### src/rtl/seq_shift_unit_if.sv
// Operand/result handshake bundle for the multi-cycle shifter.
interface seq_shift_unit_if #(
    parameter int WIDTH = 16
);
    localparam int CNT_W = $clog2(WIDTH);

    logic [WIDTH-1:0] In;
    logic [CNT_W-1:0] Cnt;
    logic [1:0]       Op;
    logic             in_vld;
    logic             in_rdy;
    logic [WIDTH-1:0] Out;
    logic             out_vld;
    logic             out_rdy;
    logic             busy;

    modport master (
        output In, Cnt, Op, in_vld, out_rdy,
        input  in_rdy, Out, out_vld, busy
    );

    modport slave (
        input  In, Cnt, Op, in_vld, out_rdy,
        output in_rdy, Out, out_vld, busy
    );
endinterface

### src/rtl/seq_shift_unit.sv
// Multi-cycle shifter: SLL/SRL/SRA/ROR applied up to STEP bits per cycle
// until the requested count is consumed, with valid/ready on both sides.
module seq_shift_unit #(
    parameter int WIDTH = 16,
    parameter int STEP  = 4
) (
    input logic             clk,
    input logic             rst,
    seq_shift_unit_if.slave bus
);
    localparam int CNT_W = $clog2(WIDTH);
    localparam logic [CNT_W:0] STEP_W = (CNT_W+1)'(STEP);

    typedef enum logic [1:0] {
        IDLE  = 2'd0,
        SHIFT = 2'd1,
        DONE  = 2'd2
    } state_t;

    state_t           state, nxt;
    logic [WIDTH-1:0] work;
    logic [CNT_W-1:0] rem;
    logic [CNT_W-1:0] amt;
    logic [1:0]       op_q;

    function automatic logic [WIDTH-1:0] shift_fn(
        input logic [1:0]       op,
        input logic [WIDTH-1:0] v,
        input logic [CNT_W-1:0] a
    );
        logic signed [WIDTH-1:0]   sv;
        logic        [2*WIDTH-1:0] dbl;
        logic        [WIDTH-1:0]   r;
        sv  = $signed(v);
        dbl = {v, v} >> a;
        case (op)
            2'b00:   r = v << a;
            2'b01:   r = v >> a;
            2'b10:   r = sv >>> a;
            default: r = dbl[WIDTH-1:0];
        endcase
        return r;
    endfunction

    // rem < WIDTH always, so when STEP is capped it fits in CNT_W bits
    always_comb begin
        amt = rem;
        if ({1'b0, rem} > STEP_W)
            amt = STEP_W[CNT_W-1:0];
    end

    always_comb begin
        nxt = state;
        case (state)
            IDLE:    if (bus.in_vld) nxt = (bus.Cnt == '0) ? DONE : SHIFT;
            SHIFT:   if (rem == amt) nxt = DONE;
            DONE:    if (bus.out_rdy) nxt = IDLE;
            default: nxt = IDLE;
        endcase
    end

    always_ff @(posedge clk or posedge rst) begin
        if (rst) begin
            state <= IDLE;
            work  <= '0;
            rem   <= '0;
            op_q  <= 2'b00;
        end else begin
            state <= nxt;
            case (state)
                IDLE: begin
                    if (bus.in_vld) begin
                        work <= bus.In;
                        rem  <= bus.Cnt;
                        op_q <= bus.Op;
                    end
                end
                SHIFT: begin
                    work <= shift_fn(op_q, work, amt);
                    rem  <= rem - amt;
                end
                default: ;
            endcase
        end
    end

    assign bus.in_rdy  = (state == IDLE);
    assign bus.out_vld = (state == DONE);
    assign bus.busy    = (state != IDLE);
    assign bus.Out     = work;
endmodule

### src/flat_wrapper.sv
// flat-port wrapper written by rule: the top's interface ports become plain ports
module seq_shift_unit_flat 
#(
    parameter int WIDTH = 16,
    parameter int STEP  = 4
)
  (clk, rst, bus_In, bus_Cnt, bus_Op, bus_in_vld, bus_out_rdy, bus_in_rdy, bus_Out, bus_out_vld, bus_busy);
  seq_shift_unit_if #(.WIDTH(WIDTH)) bus_i ();
  input logic clk;
  input logic rst;
  input wire logic [$bits(bus_i.In)-1:0] bus_In;
  input wire logic [$bits(bus_i.Cnt)-1:0] bus_Cnt;
  input wire logic [$bits(bus_i.Op)-1:0] bus_Op;
  input wire logic [$bits(bus_i.in_vld)-1:0] bus_in_vld;
  input wire logic [$bits(bus_i.out_rdy)-1:0] bus_out_rdy;
  output wire logic [$bits(bus_i.in_rdy)-1:0] bus_in_rdy;
  output wire logic [$bits(bus_i.Out)-1:0] bus_Out;
  output wire logic [$bits(bus_i.out_vld)-1:0] bus_out_vld;
  output wire logic [$bits(bus_i.busy)-1:0] bus_busy;
  assign bus_i.In = bus_In;
  assign bus_i.Cnt = bus_Cnt;
  assign bus_i.Op = bus_Op;
  assign bus_i.in_vld = bus_in_vld;
  assign bus_i.out_rdy = bus_out_rdy;
  assign bus_in_rdy = bus_i.in_rdy;
  assign bus_Out = bus_i.Out;
  assign bus_out_vld = bus_i.out_vld;
  assign bus_busy = bus_i.busy;
  seq_shift_unit #(.WIDTH(WIDTH), .STEP(STEP)) u_core (.clk(clk), .rst(rst), .bus(bus_i));
endmodule
### config.mk
export PLATFORM = asap7
export DESIGN_NAME = seq_shift_unit_flat
export DESIGN_NICKNAME = d
export VERILOG_FILES = /design/src/rtl/seq_shift_unit_if.sv /design/src/rtl/seq_shift_unit.sv /design/src/flat_wrapper.sv
export SDC_FILE = /design/constraint.sdc
export NUM_CORES = 1
export LEC_CHECK = 0
export BUFFER_PORTS_ARGS = -buffer_cell BUFx4_ASAP7_75t_R
export CORE_MARGIN = 1.2
export CORE_UTILIZATION = 48
export CORNER = BC
export CTS_CLUSTER_SIZE = 12
export DETAILED_ROUTE_END_ITERATION = 10
export PLACE_DENSITY = 0.71
export SKIP_LAST_GASP = 1
export SLEW_MARGIN = 20
export SYNTH_ARGS = -nofsm -noshare
export SYNTH_HDL_FRONTEND = slang
export SYNTH_SLANG_ARGS = --single-unit
### constraint.sdc
# times in ps, capacitances in fF
create_clock -name clk -period 260 [get_ports clk]
set_clock_uncertainty 15 [all_clocks]
set_input_delay 65 -clock clk [delete_from_list [all_inputs] [get_ports clk]]
set_output_delay 65 -clock clk [all_outputs]
set_load 0.5 [all_outputs]
### Yosys cells after proc, flatten, opt, wreduce, memory -nomap -nowiden

Cells that the tools add are included.

| storage, ports and cells | value |
|---|---|
| bits in registers | 24 |
| bits of input ports | 26 |
| output and inout bits | 19 |
| word-level logic and storage cells | 37 |

| cells by class | value |
|---|---|
| add/sub/neg operators | 1 |
| magnitude comparators | 1 |
| eq/ne operators | 8 |
| shift-type cells | 4 |
| muxes and demuxes | 11 |
| reduce and logical (&&, ||, !) cells | 8 |

Operator list:

| cell | number |
|---|---|
| 16-bit case mux with 3 select lines | 1 |
| 16-bit case mux with 2 select lines | 1 |
| 32-bit by 4-bit right shift with 16-bit output | 1 |
| 16-bit two-way mux | 1 |
| 16-bit by 4-bit << shifter with 16-bit output | 1 |
| 16-bit by 4-bit right shift with 16-bit output | 1 |
| 16-bit by 4-bit >>> shifter with 16-bit output | 1 |
| 2-bit two-way mux | 4 |
| 4-bit two-way mux | 2 |
| 4-bit case mux with 2 select lines | 1 |
| 2-bit case mux with 3 select lines | 1 |
| 2-bit by 1-bit equality test with 1-bit output, second input constant | 2 |
| 2-bit equality test, second input constant | 2 |
| 4-bit equality test | 1 |
| 4-bit by 3-bit > comparator with 1-bit output, second input constant | 1 |
| 2-bit logical NOT | 2 |
| 4-bit logical NOT | 1 |
| 2-bit inequality test, second input constant | 2 |
| 2-bit AND reduction | 2 |
| 2-bit nonzero test | 2 |
| 4-bit subtractor | 1 |
| 3-bit AND reduction | 1 |
| 2-bit by 1-bit inequality test with 1-bit output, second input constant | 1 |

### Longest topological paths before layout

Gate-level depths: netlist of the first run.

| logic depth | value |
|---|---|
| word-level depth | 5 |
| mapped depth | 8 |
| depth with buffers taken out | 6 |

### Worst setup path after synthesis of the first run

No wires, ideal clock.

| timing | value |
|---|---|
| path kind | flip-flop to flip-flop |
| start point | reg u_core.rem[2] |
| end point | reg u_core.work[12], in the netlist u_core.bus.Out[12] |
| library setup time | 15.6 ps |
| data arrival time | 199.8 ps |
| data required time | 229.4 ps |
| setup slack | 29.6 ps |
| cell stages (with the launch flop) | 8 |
| buffers on the path | 1 |
| period minus slack after synthesis | 230.4 ps |
| path through | DFFASRHQNx1 -> AND2x4 -> BUFx12f -> AND3x2 -> OR4x1 -> OA211x2 -> OA211x2 -> AOI22x1 |

| between the ends | value |
|---|---|
| word-level cells in the longest chain between the ends | 5 |
| elaborated cells on any way between the ends | 8 |
| those cells by class | order compare (1); shift (4); mux (3) |

RTL lines:

| element | line | text |
|---|---|---|
| start, declared | seq_shift_unit.sv:22 | `logic [CNT_W-1:0] rem;` |
| start signal, assigned | seq_shift_unit.sv:74 | `rem <= bus.Cnt;` |
| start signal, assigned | seq_shift_unit.sv:80 | `rem <= rem - amt;` |
| 4-bit by 3-bit > comparator with 1-bit output | seq_shift_unit.sv:48 | `if ({1'b0, rem} > STEP_W)` |
| 4-bit two-way mux * | seq_shift_unit.sv:48 |  |
| 32-bit by 4-bit right shift with 16-bit output, or another cell as far along | seq_shift_unit.sv:35 | `dbl = {v, v} >> a;` |
| 16-bit case mux with 3 select lines * | seq_shift_unit.sv:36 | `case (op)` |
| 16-bit case mux with 2 select lines * | seq_shift_unit.sv:70 | `case (state)` |
| end signal, assigned | seq_shift_unit.sv:73 | `work <= bus.In;` |
| end signal, assigned | seq_shift_unit.sv:79 | `work <= shift_fn(op_q, work, amt);` |
| end, declared | seq_shift_unit.sv:21 | `logic [WIDTH-1:0] work;` |

Every way passes the cells marked *; elsewhere a longest branch is shown, timed or not.
A chain may end at the register's enable or synchronous reset.

### Worst setup path in the final report of the first run

| timing | value |
|---|---|
| start point | reg u_core.rem[3] |
| end point | reg u_core.work[2], in the netlist u_core.bus.Out[2] |

Same word-level chain as after synthesis.

==> impl_metrics.toml, run 1 <==
[worst_setup_path]
cp-startpoint = "u_core.rem[3]$_DFFE_PP0P_"
cp-start-kind = "flip-flop"
reg2regPathDepth = 7
timing.rr.start = "u_core.rem[3]$_DFFE_PP0P_"
cp-end-kind = "flip-flop"
path_max_fanout = 17
crit_required_ps = 271
critical_path_arrival_ps = 256
crit_type = "flip-flop to flip-flop"

[layout]
layout-drive-gt1-share_pct = 43.0
area_growth_pct = 18.0
post-route-util_pct = 58.4
diodes = 0
nets = 404

[placed_design]
dp_hpwl_um = 739
dp_slack_ps = 24.5
gp_congestion = 0.620
io_buffer_count = 44

[timing]
fmax_ghz = 4.08
slew_headroom_pct = 50.2
period_share_pct = 94.3
rsz0062_at_grt = "no"
tightest_slew_ps = 159
finalSetupTns_ps = 0
hold_violations = 0
setup_slack_ps = 14.8
setup_viol = 0
min_period_ps = 245
final_max_slew_viol_count = 0

[clocking]
cts_root_buf = "BUFx2"
ctsResizeCount = 0
postCtsSetupRepairBufs = 0
hold_buffers = 0
cts-buffers-inserted = 3
clkTransAtPathRegs_ps = 33
clockBufferDepth = 2
clkSinkCount = 24
cts_max_level = 1
cts_tree = "built"
clk_latency_ps = 39

[pwr]
power.internal_mw = 1.06
irDropWorstVdd_v = 0.00962
p_leak_nw = 24.6
p_sw_mw = 0.861
combPwrFrac_pct = 76.8
pwr-share-seq_pct = 19.1
p_clk_share_pct = 4.1
sw_frac_of_total_pct = 44.8
cellPowerDensity_nw_per_um2 = 43500

[drt]
wire_per_inst_um = 2.32
dr.first_iter.drc_count = 132
drc = 0
drtAntennaViolNets = 0
vias = 3530
via_per_inst = 8.00
wirelength_um = 1030
first_pass_iters = 4

[global_route]
use_m2_pct = 22.8
grt_pass1_wl_um = 1570
grt_max_degree = 25
first_global_vias = 3091
grt_use_total_pct = 9.82
grt_overflow_total = 0
grt.m3_usage_pct = 20.0
busiest_layer = "M2"
gr-usage-m4_pct = 2.41

[worst_hold_path]
hold_path.class = "primary input to flip-flop"
hp-start = "bus_Cnt[3]"
hold_depth = 2

[yosys]
synth_cell_types = 32
ys_warn_count = 1
synth_comb_area_leader = "compound AO/OA/AOI/OAI gates"
synthTopCellsByCount = "OA21x2 (39), AO21x1 (33), INVx1 (29)"
synthAdderAreaFrac_pct = 0
synth-xor-area-share_pct = 0
syn_area_per_cell_um2 = 0.116
synth_compound_area_share_pct = 41.5
synth.most_common_cell = "OA21x2"
synth.cell_area_um2 = 37.4
synth-seq-cells = 24
synth_area_leaders = "DFFASRHQNx1 (24%), OA21x2 (11%), AO21x1 (7.7%), OA211x2 (6.2%), AND2x2 (5.4%)"
synth_top_area_cell = "DFFASRHQNx1"
netlist.area_leader.share_pct = 24.3
synth_cells = 321
yosysSeqAreaShare_pct = 24.3
ys.flop_type = "DFFASRHQNx1"
async_reset_ff_share_pct = 100
synth-simple-area-share_pct = 24.4

[floorplan]
die_area_um2 = 126
core_area_um2 = 75.6
fp.dieW_um = 11.2
fp.dieH_um = 11.2
pin_count = 45
num_rows = 32
start_util_pct = 49.5

[outcome]
status = "completed"

[flow_run]
max-cap-violations = 0
power by group through the flow:
stage          clock [mW]  combinational [mW]  sequential, mW
3_5_place_dp            0                1.46           0.369
3_3_place_gp            0                1.45           0.368
2_1_floorplan           0                1.27           0.325
5_1_grt            0.0856                1.52           0.373
4_1_cts            0.0799                1.46           0.364
6_report           0.0796                1.47           0.367
per-stage QoR:
step	instances	cell area [µm²]	total power, mW	hold slack [ps]
floorplan	344	38.4	1.59	29.8
global placement	437	43.7	1.82	33.7
detailed placement	437	43.7	1.82	34.8
CTS	441	44.1	1.90	27.2
global route	441	44.1	1.98	25.3
finish	441	44.1	1.92	27.4
area by class of cell:
type / count / area (µm²)
Multi-Input combinational cell: 239 / 24.6
Timing Repair Buffer: 57 / 5.80
Sequential cell: 24 / 9.10
Tap cell: 64 / 1.87
Clock buffer: 4 / 0.394
Tie cell: 24 / 1.05
Inverter: 29 / 1.27
Fill cell: 431 / 31.5
layer usage:
metal / part of all wire [%] / wire length (µm)
M4: 14 / 147
M6: 0 / 0
M5: 3.1 / 32
M2: 34 / 348
M7: 0 / 0
M3: 48 / 496
cell families after synthesis:
family,count (synthesis)
AOI/OAI and AO/OA,139
other,1
and+or+nand+nor,100
DFF,24
buffers and inverters,57
final timing paths:
kind                                                   to  slack [ps]
max                         u_core.bus.Out[2]$_DFFE_PP0P_          15
min                             u_core.rem[3]$_DFFE_PP0P_          27
max reg2reg                 u_core.bus.Out[2]$_DFFE_PP0P_          15
min reg2reg                u_core.bus.Out[12]$_DFFE_PP0P_          36
max in group asynchronous  u_core.bus.Out[14]$_DFFE_PP0P_         152
min in group asynchronous   u_core.bus.Out[1]$_DFFE_PP0P_          52
state kept, by name, indices dropped and copies added (netlist names):
| name | count |
|---|---|
| u_core.state | 2 |
| u_core.bus.Out | 16 |
| u_core.op_q | 2 |
| u_core.rem | 4 |
cell usage in the layout, fill, tap and decap left out, drive strengths merged:
| cell | synthesis | final |
|---|---|---|
| NAND2 | 15 | 15 |
| BUF | 28 | 61 |
| DFFASRHQN | 24 | 24 |
| TIEHI | 1 | 24 |
| OR4 | 6 | 6 |
| OA211 | 20 | 20 |
| OA22 | 4 | 4 |
| NAND3 | 1 | 1 |
| AOI21 | 5 | 5 |
| AO32 | 5 | 5 |
| AO21 | 33 | 33 |
| NOR2 | 7 | 7 |
| INV | 29 | 29 |
| AOI221 | 2 | 2 |
| AO22 | 5 | 5 |
| OR3 | 20 | 20 |
| OA21 | 39 | 39 |
| AND2 | 25 | 25 |
| AOI22 | 2 | 2 |
| AND4 | 1 | 1 |
| OAI21 | 10 | 10 |
| OA33 | 3 | 3 |
| AO221 | 8 | 8 |
| OAI22 | 3 | 3 |
| AND3 | 17 | 17 |
| OR2 | 8 | 8 |
critical path: stages, from the launching register on:
cell	delay [ps]
DFFASRHQNx1	58
AND2x4	28
BUFx3	27
AND3x1	24
OA33x2	29
OAI21x1	6
AO221x1	23
OA211x2	20
No activity file was read; power rests on OpenSTA's default activity.
==> inputs of run 2 (changes only) <==
==> constraint.sdc (replaced) <==
# times in ps, capacitances in fF
create_clock -name clk -period 260 [get_ports clk]
set_clock_uncertainty 15 [all_clocks]
set_input_delay 52 -clock clk [delete_from_list [all_inputs] [get_ports clk]]
set_output_delay 52 -clock clk [all_outputs]
set_load 0.5 [all_outputs]
==> run 2 against run 1 <==
Against the previous run: register-to-register slack improved by 2 ps; flip-flop and latch count unchanged; first-iteration DRC count decreased by 21%; clock power decreased by 24%; final area decreased by 0.73%; power decreased by 1.6%; highest routed layer unchanged; wire length decreased by 0.78%; hold slack got worse by 12 ps.
==> impl_metrics.toml, run 2 (same netlist as run 1, synthesis figures left out) <==
[worst_setup_path]
path_max_fanout = 17
reg2regPathDepth = 7
r2r_slack_ps = 17
critical_path_arrival_ps = 255
cp-startpoint = "u_core.rem[3]$_DFFE_PP0P_"
reg2reg_to = "u_core.bus.Out[2]$_DFFE_PP0P_"
crit_type = "flip-flop to flip-flop"
crit_required_ps = 271
cp-start-kind = "flip-flop"
timing.rr.start = "u_core.rem[3]$_DFFE_PP0P_"
cp-end-kind = "flip-flop"

[drt]
first_pass_iters = 4
drc = 0
dr.first_iter.drc_count = 104
via_per_inst = 7.86
drtAntennaViolNets = 0
wirelength_um = 1020
wire_per_inst_um = 2.32
vias = 3450

[pwr]
combPwrFrac_pct = 77.4
p_sw_mw = 0.852
p_leak_nw = 24.4
p_clk_share_pct = 3.2
sw_frac_of_total_pct = 45.1
irDropWorstVdd_v = 0.00933
power.internal_mw = 1.04
cellPowerDensity_nw_per_um2 = 43200
pwr-share-seq_pct = 19.4

[clocking]
clk_latency_ps = 38
clkSinkCount = 24
cts_tree = "built"
cts-buffers-inserted = 3
ctsResizeCount = 0
postCtsSetupRepairBufs = 0
clkTransAtPathRegs_ps = 32
cts_max_level = 1
clockBufferDepth = 2
hold_buffers = 0
cts_root_buf = "BUFx2"

[timing]
finalSetupTns_ps = 0
setup_viol = 0
setup_slack_ps = 16.7
min_period_ps = 243
slew_headroom_pct = 49.8
period_share_pct = 93.6
tightest_slew_ps = 161
rsz0062_at_grt = "no"
hold_violations = 0
final_max_slew_viol_count = 0
fmax_ghz = 4.11

[layout]
layout_common_cells = "BUFx4 (44), OA21x2 (39), AO21x1 (33)"
diodes = 0
nets = 403
area_growth_pct = 17.1
layout-drive-gt1-share_pct = 42.7
layout.cells.most_common = "BUFx4"
largest_reg_flops = 16

[floorplan]
pin_count = 45
num_rows = 32
fp.dieH_um = 11.2
core_area_um2 = 75.6
start_util_pct = 49.5
die_area_um2 = 126
fp.dieW_um = 11.2

[worst_hold_path]
hp-start = "bus_In[13]"
hold_depth = 3
hold_path_end = "u_core.bus.Out[13]$_DFFE_PP0P_"
hold_path.class = "primary input to flip-flop"

[placed_design]
gp_congestion = 0.624
io_buffer_count = 44
dp_hpwl_um = 734
dp_slack_ps = 23.0

[global_route]
grt_use_total_pct = 9.73
first_global_vias = 3099
grt_overflow_total = 0
grt_pass1_wl_um = 1560
grt_max_degree = 25

[flow_run]
max-cap-violations = 0

[outcome]
status = "completed"
run 2: cell types whose count changed in the layout (fill, tap and decap cells not counted):
cell    delta
BUFx8      -1
BUFx6f     -1
run 2: final cells by class:
| type | instances | area, µm² |
|---|---|---|
| tie | 24 | 1.05 |
| fill | 448 | 31.8 |
| inverter | 29 | 1.27 |
| timing repair buffer | 56 | 5.66 |
| multi-input combinational | 239 | 24.6 |
| clock buffer | 3 | 0.219 |
| tap | 64 | 1.87 |
| sequential | 24 | 9.10 |
run 2: power by group through the flow:
| stage | Clock (mW) | Sequential, mW | Combinational (mW) |
|---|---|---|---|
| 6_report | 0.0606 | 0.366 | 1.46 |
| 5_1_grt | 0.0659 | 0.372 | 1.51 |
| 4_1_cts | 0.0621 | 0.365 | 1.45 |
| 3_5_place_dp | 0 | 0.369 | 1.45 |
| 3_3_place_gp | 0 | 0.369 | 1.44 |
| 2_1_floorplan | 0 | 0.325 | 1.27 |
run 2: how the worst max path moves through the flow:
stage / end / slack [ps] / cells past startpoint
after floorplan: u_core.bus.Out[12]$_DFFE_PP0P_ / 30 / 7
after global placement: u_core.bus.Out[8]$_DFFE_PP0P_ / 26 / 7
after detailed placement: u_core.bus.Out[8]$_DFFE_PP0P_ / 23 / 7
after CTS: u_core.bus.Out[2]$_DFFE_PP0P_ / 19 / 7
after global routing: u_core.bus.Out[2]$_DFFE_PP0P_ / 8 / 7
final: u_core.bus.Out[2]$_DFFE_PP0P_ / 17 / 7
run 2: critical path, cell delays in order (launching register included):
cell and delay (ps):
DFFASRHQNx1 58, AND2x4 29, BUFx3 27, AND3x1 23, OA33x2 28, OAI21x1 6, AO221x1 22, OA211x2 20
run 2: layer usage:
| metal | wire, µm | track usage, % | vias to the layer above |
|---|---|---|---|
| M6 | 0 | 0 | 0 |
| M2 | 352 | 22.4 | 1832 |
| M3 | 497 | 20.5 | 322 |
| M5 | 29 | 1.63 | 0 |
| M7 | 0 | 0 | - |
| M4 | 137 | 2.41 | 43 |
| M1 | - | - | 1253 |
run 2: stage by stage:
stage	std cells	utilization (%)	cell area, µm²	hold slack [ps]	total power, mW
2_1_floorplan	344	-	38.4	29.8	1.59
3_3_place_gp	436	57.6	43.6	33.8	1.81
3_5_place_dp	436	57.6	43.6	33.6	1.82
4_1_cts	439	57.9	43.8	14.7	1.88
5_1_grt	439	57.9	43.8	13.2	1.95
6_report	439	57.9	43.8	15.0	1.89
